## src/rtl/jump_exec_unit_pkg.sv

```systemverilog
`default_nettype none
// ============================================================================
// Module      : jump_exec_unit_pkg
// Description : Shared encodings for the jump execution unit: jump_control
//               codes, the JAL/JALR major opcodes and the FSM state type.
// Revision    : 1.0 - initial release
// ============================================================================
package jump_exec_unit_pkg;

    // jump_control encodings produced by the jump decoder (2'b11 reserved)
    localparam logic [1:0] JUMP_NONE = 2'b00;
    localparam logic [1:0] JUMP_JAL  = 2'b01;
    localparam logic [1:0] JUMP_JALR = 2'b10;

    // RV32I major opcodes of the two jump instructions
    localparam logic [6:0] OP_JAL  = 7'b1101111;
    localparam logic [6:0] OP_JALR = 7'b1100111;

    // Execution FSM states, explicitly encoded
    typedef enum logic [2:0] {
        ST_IDLE     = 3'd0,
        ST_REDIRECT = 3'd1,
        ST_FLUSH    = 3'd2,
        ST_WB_WAIT  = 3'd3,
        ST_EXC      = 3'd4
    } jeu_state_t;

    // True for the two encodings that describe a real jump
    function automatic logic is_jump(input logic [1:0] ctl);
        return (ctl == JUMP_JAL) || (ctl == JUMP_JALR);
    endfunction

endpackage : jump_exec_unit_pkg
`default_nettype wire

```

## src/rtl/jump_exec_unit_target_calc.sv

```systemverilog
`default_nettype none
// ============================================================================
// Module      : jump_target_calc
// Description : Combinational jump target, link value and misalignment check.
//   i_pc            address of the jump instruction
//   i_rs1_data      JALR base register value
//   i_imm           21-bit immediate (JAL full, JALR in bits [11:0])
//   i_jump_control  jump kind
//   o_target        computed jump target
//   o_link          pc + 4
//   o_is_jump       jump_control is JAL or JALR
//   o_misaligned    target bit 1 set (no compressed instructions)
// Revision    : 1.0 - initial release
// ============================================================================
module jump_target_calc
    import jump_exec_unit_pkg::*;
#(
    parameter int XLEN = 32
) (
    input  logic [XLEN-1:0] i_pc,
    input  logic [XLEN-1:0] i_rs1_data,
    input  logic [20:0]     i_imm,
    input  logic [1:0]      i_jump_control,
    output logic [XLEN-1:0] o_target,
    output logic [XLEN-1:0] o_link,
    output logic            o_is_jump,
    output logic            o_misaligned
);

    logic [XLEN-1:0] w_imm_jal;
    logic [XLEN-1:0] w_imm_jalr;
    logic [XLEN-1:0] w_jalr_sum;

    // JAL uses the full 21-bit immediate; JALR only the low 12 bits, signed at bit 11
    assign w_imm_jal  = {{(XLEN-21){i_imm[20]}}, i_imm};
    assign w_imm_jalr = {{(XLEN-12){i_imm[11]}}, i_imm[11:0]};
    assign w_jalr_sum = i_rs1_data + w_imm_jalr;

    always_comb begin
        o_target = '0;
        case (i_jump_control)
            JUMP_JAL:  o_target = i_pc + w_imm_jal;
            JUMP_JALR: o_target = {w_jalr_sum[XLEN-1:1], 1'b0};
            default:   o_target = '0;
        endcase
    end

    assign o_link       = i_pc + XLEN'(4);
    assign o_is_jump    = is_jump(i_jump_control);
    assign o_misaligned = o_is_jump && o_target[1];

endmodule : jump_target_calc
`default_nettype wire

```

## src/rtl/jump_exec_unit.sv

```systemverilog
`default_nettype none
// ============================================================================
// Module      : jump_exec_unit
// Description : Executes one JAL/JALR per transaction: fetch redirect strobe,
//               multi-cycle pipeline flush, link writeback over valid/ready,
//               and a misaligned-target exception instead of a redirect.
//   clk / rst_n         clock, asynchronous active-low reset
//   i_in_valid/o_in_ready   decoded jump handshake (ready only in IDLE)
//   i_pc, i_rs1_data, i_rd, i_imm, i_jump_control   decoded jump fields
//   o_redirect_valid/o_redirect_pc   one-cycle fetch redirect
//   o_flush             squash younger instructions
//   o_wb_valid/o_wb_rd/o_wb_data, i_wb_ready   link writeback port
//   o_misaligned_exc/o_exc_tval   one-cycle misaligned exception
// Revision    : 1.0 - initial release
// ============================================================================
module jump_exec_unit
    import jump_exec_unit_pkg::*;
#(
    parameter int XLEN         = 32,
    parameter int FLUSH_CYCLES = 2
) (
    input  logic            clk,
    input  logic            rst_n,
    input  logic            i_in_valid,
    output logic            o_in_ready,
    input  logic [XLEN-1:0] i_pc,
    input  logic [XLEN-1:0] i_rs1_data,
    input  logic [4:0]      i_rd,
    input  logic [20:0]     i_imm,
    input  logic [1:0]      i_jump_control,
    output logic            o_redirect_valid,
    output logic [XLEN-1:0] o_redirect_pc,
    output logic            o_flush,
    output logic            o_wb_valid,
    output logic [4:0]      o_wb_rd,
    output logic [XLEN-1:0] o_wb_data,
    input  logic            i_wb_ready,
    output logic            o_misaligned_exc,
    output logic [XLEN-1:0] o_exc_tval
);

    localparam int CW = $clog2(FLUSH_CYCLES + 1);
    localparam logic [CW-1:0] c_FLUSH_LAST = CW'(FLUSH_CYCLES);

    jeu_state_t      r_state;
    jeu_state_t      w_state_next;
    logic [XLEN-1:0] r_target;
    logic [XLEN-1:0] r_link;
    logic [4:0]      r_rd;
    logic            r_wb_pending;
    logic [CW-1:0]   r_flush_cnt;

    logic [XLEN-1:0] w_target;
    logic [XLEN-1:0] w_link;
    logic            w_is_jump;
    logic            w_misaligned;
    logic            w_accept;
    logic            w_wb_accept;
    logic            w_flush_last;

    jump_target_calc #(
        .XLEN (XLEN)
    ) u_target_calc (
        .i_pc           (i_pc),
        .i_rs1_data     (i_rs1_data),
        .i_imm          (i_imm),
        .i_jump_control (i_jump_control),
        .o_target       (w_target),
        .o_link         (w_link),
        .o_is_jump      (w_is_jump),
        .o_misaligned   (w_misaligned)
    );

    assign w_accept     = i_in_valid && (r_state == ST_IDLE);
    assign w_wb_accept  = r_wb_pending && i_wb_ready;
    // r_flush_cnt holds the number of the flush cycle currently in progress
    assign w_flush_last = (r_flush_cnt >= c_FLUSH_LAST);

    // ------------------------------------------------------------------
    // State register
    // ------------------------------------------------------------------
    always_ff @(posedge clk or negedge rst_n) begin
        if (!rst_n) begin
            r_state <= ST_IDLE;
        end else begin
            r_state <= w_state_next;
        end
    end

    // ------------------------------------------------------------------
    // Next-state logic
    // ------------------------------------------------------------------
    always_comb begin
        w_state_next = r_state;
        case (r_state)
            ST_IDLE: begin
                // JUMP_NONE / reserved encodings are consumed without effect
                if (w_accept && w_is_jump) begin
                    w_state_next = w_misaligned ? ST_EXC : ST_REDIRECT;
                end
            end
            ST_REDIRECT, ST_FLUSH: begin
                if (!w_flush_last) begin
                    w_state_next = ST_FLUSH;
                end else if (!r_wb_pending || i_wb_ready) begin
                    w_state_next = ST_IDLE;
                end else begin
                    w_state_next = ST_WB_WAIT;
                end
            end
            ST_WB_WAIT: begin
                if (!r_wb_pending || i_wb_ready) begin
                    w_state_next = ST_IDLE;
                end
            end
            ST_EXC: begin
                w_state_next = ST_IDLE;
            end
            default: begin
                w_state_next = ST_IDLE;
            end
        endcase
    end

    // ------------------------------------------------------------------
    // Transaction registers: latched target/link/rd, flush counter and
    // the writeback-outstanding flag (independent of the flush sequence
    // so the register file may accept during any flush cycle).
    // ------------------------------------------------------------------
    always_ff @(posedge clk or negedge rst_n) begin
        if (!rst_n) begin
            r_target     <= '0;
            r_link       <= '0;
            r_rd         <= '0;
            r_wb_pending <= 1'b0;
            r_flush_cnt  <= '0;
        end else begin
            if (w_accept && w_is_jump) begin
                r_target     <= w_target;
                r_link       <= w_link;
                r_rd         <= i_rd;
                r_wb_pending <= !w_misaligned && (i_rd != 5'd0);
                r_flush_cnt  <= CW'(1);
            end else begin
                if (w_wb_accept) begin
                    r_wb_pending <= 1'b0;
                end
                if (((r_state == ST_REDIRECT) || (r_state == ST_FLUSH)) && !w_flush_last) begin
                    r_flush_cnt <= r_flush_cnt + CW'(1);
                end
            end
        end
    end

    // ------------------------------------------------------------------
    // Output logic (Moore, data fields gated to zero when not valid)
    // ------------------------------------------------------------------
    always_comb begin
        o_in_ready       = (r_state == ST_IDLE);
        o_redirect_valid = (r_state == ST_REDIRECT);
        o_redirect_pc    = '0;
        o_flush          = (r_state == ST_REDIRECT) || (r_state == ST_FLUSH);
        o_wb_valid       = r_wb_pending;
        o_wb_rd          = '0;
        o_wb_data        = '0;
        o_misaligned_exc = (r_state == ST_EXC);
        o_exc_tval       = '0;
        if (r_state == ST_REDIRECT) begin
            o_redirect_pc = r_target;
        end
        if (r_wb_pending) begin
            o_wb_rd   = r_rd;
            o_wb_data = r_link;
        end
        if (r_state == ST_EXC) begin
            o_exc_tval = r_target;
        end
    end

endmodule : jump_exec_unit
`default_nettype wire

```

## config.mk

```make
export PLATFORM = ihp-sg13g2
export DESIGN_NAME = jump_exec_unit
export DESIGN_NICKNAME = d
export VERILOG_FILES = /design/src/rtl/jump_exec_unit_pkg.sv /design/src/rtl/jump_exec_unit_target_calc.sv /design/src/rtl/jump_exec_unit.sv
export SDC_FILE = /design/constraint.sdc
export NUM_CORES = 1
export LEC_CHECK = 0
export ABC_AREA = 1
export BUFFER_PORTS_ARGS = -buffer_cell sg13g2_buf_2
export CORE_MARGIN = 24
export CORE_UTILIZATION = 55
export CTS_CLUSTER_DIAMETER = 120
export DETAILED_ROUTE_END_ITERATION = 8
export HOLD_SLACK_MARGIN = 0.12
export PLACE_DENSITY = 0.82
export SLEW_MARGIN = 40
export SYNTH_ARGS = -nofsm -noshare
export SYNTH_HDL_FRONTEND = slang
export SYNTH_SLANG_ARGS = --single-unit
```

## constraint.sdc

```tcl
create_clock -name clk -period 8.77 [get_ports clk]
set_input_delay 1.3155 -clock clk [delete_from_list [all_inputs] [get_ports clk]]
set_output_delay 1.3155 -clock clk [all_outputs]
set_load 0.02 [all_outputs]
```

# Word-level counts from Yosys, hierarchy flattened
# Cells that the tools add are included.
# Widths: inputs -> output; s select.
[totals] register_bits=75 input_bits=96 output_inout_bits=106 wordCells=52
[op_classes] n_addsub=4 n_lt_le_gt_ge=1 n_eq_ne=8 n_mux=15 n_reduce_logical=18
[op_table] op="$mux 32" count=3
[op_table] op="$add 32x32->32" count=2
[op_table] op="$pmux 32 s2" count=1
[op_table] op="$add 32x3->32 const B" count=1
[op_table] op="$mux 3" count=3
[op_table] op="$pmux 3 s3" count=1
[op_table] op="$mux 2" count=4
[op_table] op="$eq 3x2->1 const B" count=2
[op_table] op="$logic_and 1x1->1" count=6
[op_table] op="$mux 5" count=1
[op_table] op="$reduce_bool 5->1" count=1
[op_table] op="$reduce_bool 2->1" count=2
[op_table] op="$eq 3x1->1 const B" count=1
[op_table] op="$eq 3x3->1 const B" count=1
[op_table] op="$logic_not 1->1" count=3
[op_table] op="$logic_not 3->1" count=1
[op_table] op="$logic_or 1x1->1" count=3
[op_table] op="$add 2x1->2 const B" count=1
[op_table] op="$eq 2x1->1 const B" count=1
[op_table] op="$eq 2x2->1 const B" count=1
[op_table] op="$ge 2x2->1 const B" count=1
[op_table] op="$mux 1" count=2
[op_table] op="$ne 2x1->1 const B" count=1
[op_table] op="$ne 2x2->1 const B" count=1
[op_table] op="other kinds (2)" count=2

# Depth between registers and ports, before layout
# Gate-level depths: netlist of run 1.
[logic_depth] word_depth=6 ltp_mapped=36 ltp_nobuf=36

# Modules after synthesis
# A second synthesis of run 1 with hierarchy kept.
[unflattened] hier_cells=1112 hier_area_um2=13038.3
[modules_own_cells] mod="jump_exec_unit" n_inst=1 cells_per_inst=420 area_each_um2=6829.4 seq_area_each_um2=3674.2
[modules_own_cells] mod="jump_target_calc" n_inst=1 cells_per_inst=692 area_each_um2=6208.9 seq_area_each_um2=0.0

# Least setup slack after synthesis of run 1
# No wires, ideal clock.
[synth_path] path_type="input -> register" from="input i_pc[2]" to="register r_link[31]" setup_time_ns=0.126 t_arrival_ns=3.664 required_ns=8.644 setup_slack_ns=4.980 path_stages=36 path_buffers=0 path_cell_list="nand2_2 nor2_2 inv_2 nor2_2 inv_2 nor2_2 inv_2 nor3_2 inv_2 nor2_2 inv_2 nor2_2 inv_2 nor2_2 inv_2 nor2_2 inv_2 nor2_2 inv_2 nor3_2 nand3_1 nor3_2 nand2_2 nor2_2 inv_2 nor2_2 inv_2 nor2_2 inv_2 nor2_2 nand3_1 nor3_2 nand2_2 nor2_2 xnor2_1 o21ai_1"
[synth_between] elab_chain_cells=1
[synth_rtl] item="from (decl)" line="jump_exec_unit.sv:26" rtl="input logic [XLEN-1:0] i_pc,"
[synth_rtl] item="$add 32x3->32" line="jump_exec_unit_target_calc.sv:48" rtl="assign o_link = i_pc + XLEN'(4);"
[synth_rtl] item="to (signal assigned)" line="jump_exec_unit.sv:140" rtl="r_link <= w_link;"
[synth_rtl] item="to (decl)" line="jump_exec_unit.sv:48" rtl="logic [XLEN-1:0] r_link;"
# No other way between the ends.
# A chain may end at the register's enable or synchronous reset.

# Final worst setup path of run 1
# Ends and elaborated chain as after synthesis.

==> results of run 1 <==
==> flip-flops by register name (all words and copies together) (netlist names) <==
signal,flops
r_rd,5
r_state,3
r_target,32
r_link,32
o_wb_valid,1
r_flush_cnt,2
==> layer usage <==
layer | share of wire [%] | routed length [um] | global-route usage, % | vias up
Metal1 | - | - | - | 4094
Metal5 | 0 | 0 | 0 | -
Metal3 | 47 | 14170 | 17.15 | 169
Metal4 | 3.1 | 953 | 0 | 0
Metal2 | 50 | 15260 | 24.40 | 3386
==> logic make-up after synthesis <==
group                     Yosys count  share of synthesized area, %
AOI/OAI and AO/OA                 202                         15.49
xor gates and xnor gates           48                         5.646
buffers and inverters             258                         12.11
DFF                                75                         29.77
muxes                               5                        0.7351
and+or+nand+nor                   554                         36.24
==> worst max path at each step <==
stage	from	endpoint	slack [ns]	cells after the start
after CTS	i_pc[2]	r_link[31]$_DFFE_PN0P_	4.88	37
after global placement	i_imm[0]	r_target[30]$_DFFE_PN0P_	4.71	31
after global routing	i_imm[0]	r_target[25]$_DFFE_PN0P_	4.53	32
after detailed placement	i_pc[2]	r_link[31]$_DFFE_PN0P_	4.57	37
after floorplan	i_pc[2]	r_link[31]$_DFFE_PN0P_	4.98	36
final	i_pc[2]	r_link[31]$_DFFE_PN0P_	4.85	37
==> layout make-up <==
type                       instances  area (um2)  share of cell area, %
clock inverter                     5       27.22                 0.1801
multi-input combinational        809        7172                  47.47
sequential                        75        3674                  24.32
clock buffer                      17       749.3                  4.960
timing repair buffer             262        2266                  15.00
inverter                         220        1219                  8.070
==> synth_stat cells (all sizes together) <==
cell / instances
a21o: 10
a21oi: 92
a22oi: 24
and2: 19
and3: 1
buf: 38
dfrbpq: 75
inv: 220
mux2: 5
nand2: 240
nand2b: 38
nand3: 73
nand3b: 11
nand4: 5
nor2: 143
nor2b: 8
nor3: 13
nor4: 1
o21ai: 76
or2: 2
xnor2: 15
xor2: 33
==> metrics by stage <==
stage | hold WS (ns) | cells | worst slack (ns) | area (um2)
floorplan | 0.2662 | 1142 | 4.980 | 12340
global placement | 0.2807 | 1366 | 4.708 | 14330
detailed placement | 0.2821 | 1366 | 4.569 | 14330
CTS | 0.2895 | 1388 | 4.881 | 15110
global route | 0.3055 | 1388 | 4.525 | 15110
finish | 0.2882 | 1388 | 4.854 | 15110
==> power groups by stage <==
stage	logic, W	clock network [W]	registers, W
after global routing	0.000551	0.000411	0.000735
after global placement	0.000481	0	0.000725
after detailed placement	0.000490	0	0.000729
after floorplan	0.000316	0	0.000715
final	0.000492	0.000391	0.000725
after CTS	0.000494	0.000396	0.000725
==> worst max-delay path: cells and delay by family <==
kind                      cells  cell delay [ns]
AOI/OAI and AO/OA             1             0.06
and+or+nand+nor              22             1.99
xor gates and xnor gates      1             0.10
buffers and inverters        13             0.59
==> impl_metrics.ini, run 1 <==
[logic_synthesis]
yosysTopAreaCell = dfrbpq_1
seq_area_frac_synth_pct = 29.77
synth_area_leaders = dfrbpq_1, nand2_1, inv_1
syn_inst = 1142
netlist_area_um2 = 12340
syn_avg_cell_area_um2 = 10.81
synth_cell_types = 26
synth_warnings = 1
ys_seq_elements = 75
synthesis.nets = 1238
synth_top_area_share_pct = 29.77

[status]
violations = fanout limit
status = finished, violations left

[layout]
drive_gt1_share_pct = 18.01
synthToLayoutAreaGrowth_pct = 22.42
n_antenna_cell = 0
final_util_pct = 70.23
nets = 1481
layout_commonest_cell = nand2_1
final_cell_mix = nand2_1, inv_1, buf_2, nor2_1, a21oi_1
fill_cells = 1194

[timing]
slew_viol_final = 0
worst_slew_pin_slew_ns = 0.3641
setup_violations = 0
finalCritPeriodShare_pct = 44.66
hold_viol = 0
fin_crit_ns = 3.916
max_freq_mhz = 255.3
rsz0062_at_grt = no
clock_skew_ns = 0.005769
fin_setup_tns_ns = 0
slew_headroom_pct = 85.48
fanout_violations = 1

[die]
pin_count = 202
rows = 38
fp.dieH_um = 197.8
die_width_um = 197.8
design.core.area_um2 = 21510
dieArea_um2 = 39120
start_util_pct = 57.37
num_tap_cells = 0

[worst_setup_path]
rrSetupSlack_ns = 6.93
timing.rr.start = r_state[1]$_DFFE_PN0P_
crit_path_end_kind = flip-flop
required_ns = 8.94
ff2ff_path_depth = 10
cp_max_fo = 4
slowest_delay_ns = 0.22
path_class = in2reg
slowest_stage = nand3_1
critical_path.most_common_cell = nor2_2
r2r-end = r_link[8]$_DFFE_PN0P_
startpoint_type = input port
cp.arrival_ns = 4.08

[power_and_ir_drop]
peakVddDrop_uv = 2440
power_density_nw_per_um2 = 106.4
power_w = 0.001608
switching_share_pct = 29.14
switchingPower_w = 0.0004686
clock_power_share_pct = 24.3
internal_power_w = 0.001139
p_comb_share_pct = 30.6
leakage_nw = 474.4
seqPwrFrac_pct = 45.1

[routing]
viasPerCell = 5.511
ant_nets = 0
drt-total-wl_um = 30390
dr_total_vias = 7649
routedWlPerCell_um = 21.89
drc_errors = 0
firstDrtPassIters = 4
drtIter0Drc = 391

[clocking]
clock_path_buffers = 2
cts_root_buf = buf_8
cts_tree = built
cts-resized-gates = 0
cts_sinks = 75
clk_latency_ns = 0.29
h-tree-depth = 4
clk_pin_slew_ns = 0.03
cts_setup_buffers = 0
numCtsBuffers = 17
hold_buffers = 0

[grt]
grt_max_degree = 17
antenna_found_initial = 0
grt_use_total_pct = 10.20
grt_remaining_overflow = 0
grt_first_pass_wirelength_um = 46720
grt_pass1_vias = 7506

[place]
io_buffers = 201
dp_hpwl_um = 25670
place_congestion = 0.5853

[hold_path]
hp-start = r_link[17]$_DFFE_PN0P_
hold_depth = 2
hold_path_class = reg2reg
hold_path_end = r_link[17]$_DFFE_PN0P_

[flow_run]
drv_cap = 0
Note: power is estimated with default switching activity, not from simulation.
==> run 2, diff against run 1 <==
--- a/config.mk
+++ b/config.mk
@@ -8,11 +8,11 @@
 export ABC_AREA = 1
 export BUFFER_PORTS_ARGS = -buffer_cell sg13g2_buf_2
 export CORE_MARGIN = 24
-export CORE_UTILIZATION = 55
+export CORE_UTILIZATION = 50
 export CTS_CLUSTER_DIAMETER = 120
 export DETAILED_ROUTE_END_ITERATION = 8
 export HOLD_SLACK_MARGIN = 0.12
-export PLACE_DENSITY = 0.82
+export PLACE_DENSITY = 0.79
 export SLEW_MARGIN = 40
 export SYNTH_ARGS = -nofsm -noshare
 export SYNTH_HDL_FRONTEND = slang
==> constraint.sdc (replaced) <==
create_clock -name clk -period 3.3 [get_ports clk]
set_input_delay 0.495 -clock clk [delete_from_list [all_inputs] [get_ports clk]]
set_output_delay 0.495 -clock clk [all_outputs]
set_load 0.02 [all_outputs]
==> impl_metrics.ini, run 2 (synthesis results as in run 1) <==
[status]
status = finished, violations left
violations = fanout limit

[die]
start_util_pct = 52.00
rows = 40
die_width_um = 205.1
fp.dieH_um = 205.1
num_tap_cells = 0
pin_count = 202
dieArea_um2 = 42070
design.core.area_um2 = 23730

[routing]
dr_total_vias = 7666
firstDrtPassIters = 4
drt-total-wl_um = 31320
routedWlPerCell_um = 22.44
ant_nets = 0
viasPerCell = 5.491
drc_errors = 0
drtIter0Drc = 422

[power_and_ir_drop]
power_w = 0.004284
power_density_nw_per_um2 = 282.0
peakVddDrop_uv = 7257
leakage_nw = 603.4

[timing]
hold_viol = 0
finalCritPeriodShare_pct = 88.97
fin_crit_ns = 2.936
worst_slew_pin_slew_ns = 0.4043
setup_violations = 0
clock_skew_ns = 0.006919
fanout_violations = 1
max_freq_mhz = 340.6
slew_viol_final = 0
slew_headroom_pct = 83.88
fin_hold_ws_ns = 0.2860

[worst_setup_path]
crit_path_end_kind = flip-flop
path_class = in2reg
startpoint_type = input port
ff2ff_path_depth = 10
slowest_stage = o21ai_1
cp_max_fo = 4
cp.arrival_ns = 3.10
required_ns = 3.47
timing.rr.start = r_state[1]$_DFFE_PN0P_
slowest_delay_ns = 0.17
critical_path.most_common_cell = nand2_1
rrSetupSlack_ns = 1.75
r2r-end = r_target[12]$_DFFE_PN0P_
startpoint = i_imm[0]

[flow_run]
drv_cap = 0

[clocking]
h-tree-depth = 4
cts_root_buf = buf_8
clk_latency_ns = 0.30
hold_buffers = 0
clk_pin_slew_ns = 0.03
numCtsBuffers = 17
clock_path_buffers = 2
cts_tree = built
cts_sinks = 75

[hold_path]
hp-start = r_link[4]$_DFFE_PN0P_
hold_depth = 2
hold_path_class = reg2reg
hold_path_end = r_link[4]$_DFFE_PN0P_

[layout]
n_antenna_cell = 0
nets = 1489
top_regs = r_link (32), r_target (32), r_rd (5)
final_cell_mix = nand2_1, inv_1, buf_2, nor2_1, a21oi_1
synthToLayoutAreaGrowth_pct = 23.11
final_util_pct = 64.02
drive_gt1_share_pct = 18.48
layout_commonest_cell = nand2_1

[grt]
grt_use_total_pct = 9.772
antenna_found_initial = 0
grt_remaining_overflow = 0
grt_first_pass_wirelength_um = 47820
grt_pass1_vias = 7634
grt_max_degree = 17

[place]
io_buffers = 201
dp_hpwl_um = 26060
place_congestion = 0.5632
-- run 2: changes by cell type in the layout (fill, tap and decap cells not counted), sizes merged --
cell / change
buf: +8
-- run 2: worst max path at each step --
stage / end / slack, ns
global placement: r_target[30]$_DFFE_PN0P_ / 0.13
detailed placement: r_target[30]$_DFFE_PN0P_ / 0.04
CTS: r_target[25]$_DFFE_PN0P_ / 0.34
finish: r_target[28]$_DFFE_PN0P_ / 0.36
global route: r_target[30]$_DFFE_PN0P_ / -0.007
floorplan: r_link[31]$_DFFE_PN0P_ / 0.33
-- run 2: layer usage --
layer | global-route usage [%] | up-vias | wire [um]
Metal3 | 15.83 | 173 | 13790
Metal1 | - | 4122 | -
Metal4 | 0.2302 | 0 | 1096
Metal5 | 0 | - | 0
Metal2 | 23.90 | 3371 | 16440
-- run 2: critical path, delay by kind of cell --
| kind | cells | cell delay, ns |
|---|---|---|
| AO/OA/AOI/OAI | 2 | 0.25 |
| buffers and inverters | 1 | 0.07 |
| AND/OR/NAND/NOR | 28 | 2.30 |
-- run 2: area by class of cell --
| cell class | count | area, um2 |
|---|---|---|
| repair buffers | 270 | 2328 |
| fillers | 1385 | 8539 |
| multi-input cells | 809 | 7196 |
| inverters | 220 | 1219 |
| flip-flops and latches | 75 | 3674 |
| clock buffers | 17 | 749.3 |
| clock inverters | 5 | 27.22 |
-- run 2: stage by stage --
step	instances	TNS, ns	cell area [um2]	setup slack (ns)
floorplan	1142	0	12340	0.3309
global placement	1369	0	14360	0.1275
detailed placement	1369	0	14360	0.04064
CTS	1391	0	15130	0.3411
global route	1396	-0.006519	15190	-0.006519
finish	1396	0	15190	0.3639
-- run 2: report_power, final --
part	switching, W	internal [W]	total [W]
Clock	0.000318	0.000729	0.00105
Sequential	0.000115	0.00181	0.00193
Combinational	0.000820	0.000490	0.00131
Total	0.00125	0.00303	0.00428
-- run 2: what timing repair did --
action / 4_1_cts / 5_1_grt
hold endpoints to repair: 0 / 0
setup buffers: 0 / 5
gates resized for setup: 0 / 6
endpoints found under the setup margin: 0 / 5
==> run 3, diff against run 2 <==
--- a/config.mk
+++ b/config.mk
@@ -5,14 +5,13 @@
 export SDC_FILE = /design/constraint.sdc
 export NUM_CORES = 1
 export LEC_CHECK = 0
-export ABC_AREA = 1
 export BUFFER_PORTS_ARGS = -buffer_cell sg13g2_buf_2
 export CORE_MARGIN = 24
-export CORE_UTILIZATION = 50
+export CORE_UTILIZATION = 51
 export CTS_CLUSTER_DIAMETER = 120
 export DETAILED_ROUTE_END_ITERATION = 8
 export HOLD_SLACK_MARGIN = 0.12
-export PLACE_DENSITY = 0.79
+export PLACE_DENSITY_LB_ADDON = 0.05
 export SLEW_MARGIN = 40
 export SYNTH_ARGS = -nofsm -noshare
 export SYNTH_HDL_FRONTEND = slang
==> impl_metrics.ini, run 3 <==
[status]
status = finished, violations left
violations = fanout limit

[worst_setup_path]
required_ns = 3.48
rrSetupSlack_ns = 1.78
r2r-end = r_link[13]$_DFFE_PN0P_
crit_path_end_kind = flip-flop
timing.rr.start = r_state[2]$_DFFE_PN0P_
cp.arrival_ns = 2.52
startpoint_type = input port
cp_max_fo = 8
startpoint = i_pc[2]
ff2ff_path_depth = 8
path_class = in2reg
crit_end = r_target[30]$_DFFE_PN0P_

[logic_synthesis]
ys.flop_type = dfrbpq_1
syn_inst = 1019
synth_cell_types = 35
ys_seq_elements = 75
syn_avg_cell_area_um2 = 12.88
netlist_area_um2 = 13120
seq_area_frac_synth_pct = 28.00
synth_commonest_cells = and2_1, nand2_1, o21ai_1
yosysTopAreaCell = dfrbpq_1
synth_area_leaders = dfrbpq_1, xnor2_1, and2_1
synth_most_common_cell = and2_1
synth_warnings = 1
synth_top_area_share_pct = 28.00
synthesis.nets = 1115

[timing]
hold_viol = 0
slew_headroom_pct = 78.25
fanout_violations = 1
fin_crit_ns = 2.341
fin_hold_ws_ns = 0.2800
finalCritPeriodShare_pct = 70.94
max_freq_mhz = 427.2
worst_slew_pin_slew_ns = 0.5453
slew_viol_final = 0
rsz0062_at_grt = no
clock_skew_ns = 0.01102
setup_violations = 0
fin_setup_tns_ns = 0

[die]
start_util_pct = 52.81
die_width_um = 208.4
num_tap_cells = 0
rows = 41
pin_count = 202
fp.dieH_um = 208.4
dieArea_um2 = 43430
design.core.area_um2 = 24850

[grt]
metal4_usage_pct = 0.1130
grt_first_pass_wirelength_um = 50750
grt_pass1_vias = 7632
top_usage_layer = Metal2
grt_use_total_pct = 10.25
antenna_found_initial = 0
metal2_usage_pct = 23.74
grt_remaining_overflow = 0
grt_max_degree = 17
use_metal3_pct = 17.77

[clocking]
clk_pin_slew_ns = 0.03
hold_buffers = 0
cts_setup_buffers = 0
clk_latency_ns = 0.30
numCtsBuffers = 17
clock_path_buffers = 2
cts_root_buf = buf_8
cts_tree = built
cts-resized-gates = 0
h-tree-depth = 4
cts_sinks = 75

[place]
place_congestion = 0.5561
io_buffers = 201
post_dp_cell_area_um2 = 14440
dp_hpwl_um = 28320

[layout]
fill_cells = 1440
final_cell_mix = buf_2, and2_1, nand2_1, o21ai_1, xnor2_1
multiInputGateArea_um2 = 8250
regArea_um2 = 3674
n_antenna_cell = 0
nets = 1297
layout_commonest_cell = buf_2
drive_gt1_share_pct = 19.27
top_regs = r_link (32), r_target (32), r_rd (5)
design_area_um2 = 15220
synthToLayoutAreaGrowth_pct = 15.98

[flow_run]
drv_cap = 0

[power_and_ir_drop]
peakVddDrop_uv = 10790
power_density_nw_per_um2 = 275.7
leakage_nw = 678.2

[hold_path]
hold_path_class = reg2reg

[routing]
ant_nets = 0
routedWlPerCell_um = 27.82
drtIter0Drc = 503
viasPerCell = 6.148
dr_total_vias = 7402
drc_errors = 0
firstDrtPassIters = 5
drt-total-wl_um = 33490
[run 3: cell types whose count changed in the layout (fill, tap and decap cells not counted), sizes merged, moves of 19 or more]
cell and change:
nor2 -82, a21oi -45, nand3 -42, nand2b -19, nand2 -135, inv -187
xnor2 +68, and2 +108, a22oi +21
[run 3: per-layer routing]
metal | up-vias | routed length [um] | share of wire, %
Metal1 | 3844 | - | -
Metal2 | 3404 | 16340 | 49
Metal3 | 152 | 16330 | 49
Metal4 | 2 | 811 | 2.4
Metal5 | - | 14 | 0.042
[run 3: kinds of logic after synthesis]
kind of cell	Yosys count	share of synthesized area [%]
muxes	21	2.904
buffers and inverters	142	9.127
and+or+nand+nor	455	31.10
AOI/OAI and AO/OA	208	15.81
xor gates and xnor gates	118	13.05
DFF	75	28.00
[run 3: worst min-delay path by stage]
stage | startpoint | to | slack (ns) | cells after the start
after detailed placement | r_link[3]$_DFFE_PN0P_ | r_link[3]$_DFFE_PN0P_ | 0.27 | 2
after floorplan | r_link[27]$_DFFE_PN0P_ | r_link[27]$_DFFE_PN0P_ | 0.26 | 2
final | r_link[3]$_DFFE_PN0P_ | r_link[3]$_DFFE_PN0P_ | 0.28 | 2
after global routing | r_link[11]$_DFFE_PN0P_ | r_link[11]$_DFFE_PN0P_ | 0.30 | 2
after CTS | r_link[3]$_DFFE_PN0P_ | r_link[3]$_DFFE_PN0P_ | 0.28 | 2
after global placement | r_link[3]$_DFFE_PN0P_ | r_link[3]$_DFFE_PN0P_ | 0.27 | 2
[run 3: layout make-up]
class                      instances  area share [%]
timing repair buffer             272           15.37
inverter                          33           1.180
multi-input combinational        802           54.21
clock inverter                     5          0.1788
clock buffer                      17           4.924
sequential                        75           24.14
[run 3: critical path: stages]
cell,delay [ns]
buf_2,0.07
buf_1,0.18
nand2_1,0.11
a221oi_1,0.31
a221oi_1,0.31
nor2_2,0.15
o21ai_1,0.18
o21ai_1,0.27
nand3b_1,0.14
mux2_1,0.16
and4_1,0.08
a22oi_1,0.06
[run 3: per-stage QoR]
step | setup slack, ns | power, W | utilization [%] | cells
CTS | 0.9824 | 0.004217 | 61.25 | 1204
detailed placement | 0.6533 | 0.003168 | 58.13 | 1182
global placement | 0.7515 | 0.003149 | 58.13 | 1182
floorplan | 1.146 | 0.002732 | - | 1019
global route | 0.7385 | 0.004413 | 61.25 | 1204
finish | 0.9590 | 0.004196 | 61.25 | 1204
[run 3: power by group]
group          total, W  internal (W)  switching, W
clock           0.00104      0.000730      0.000309
combinational   0.00114      0.000474      0.000669
sequential      0.00201       0.00182      0.000192
total           0.00420       0.00303       0.00117
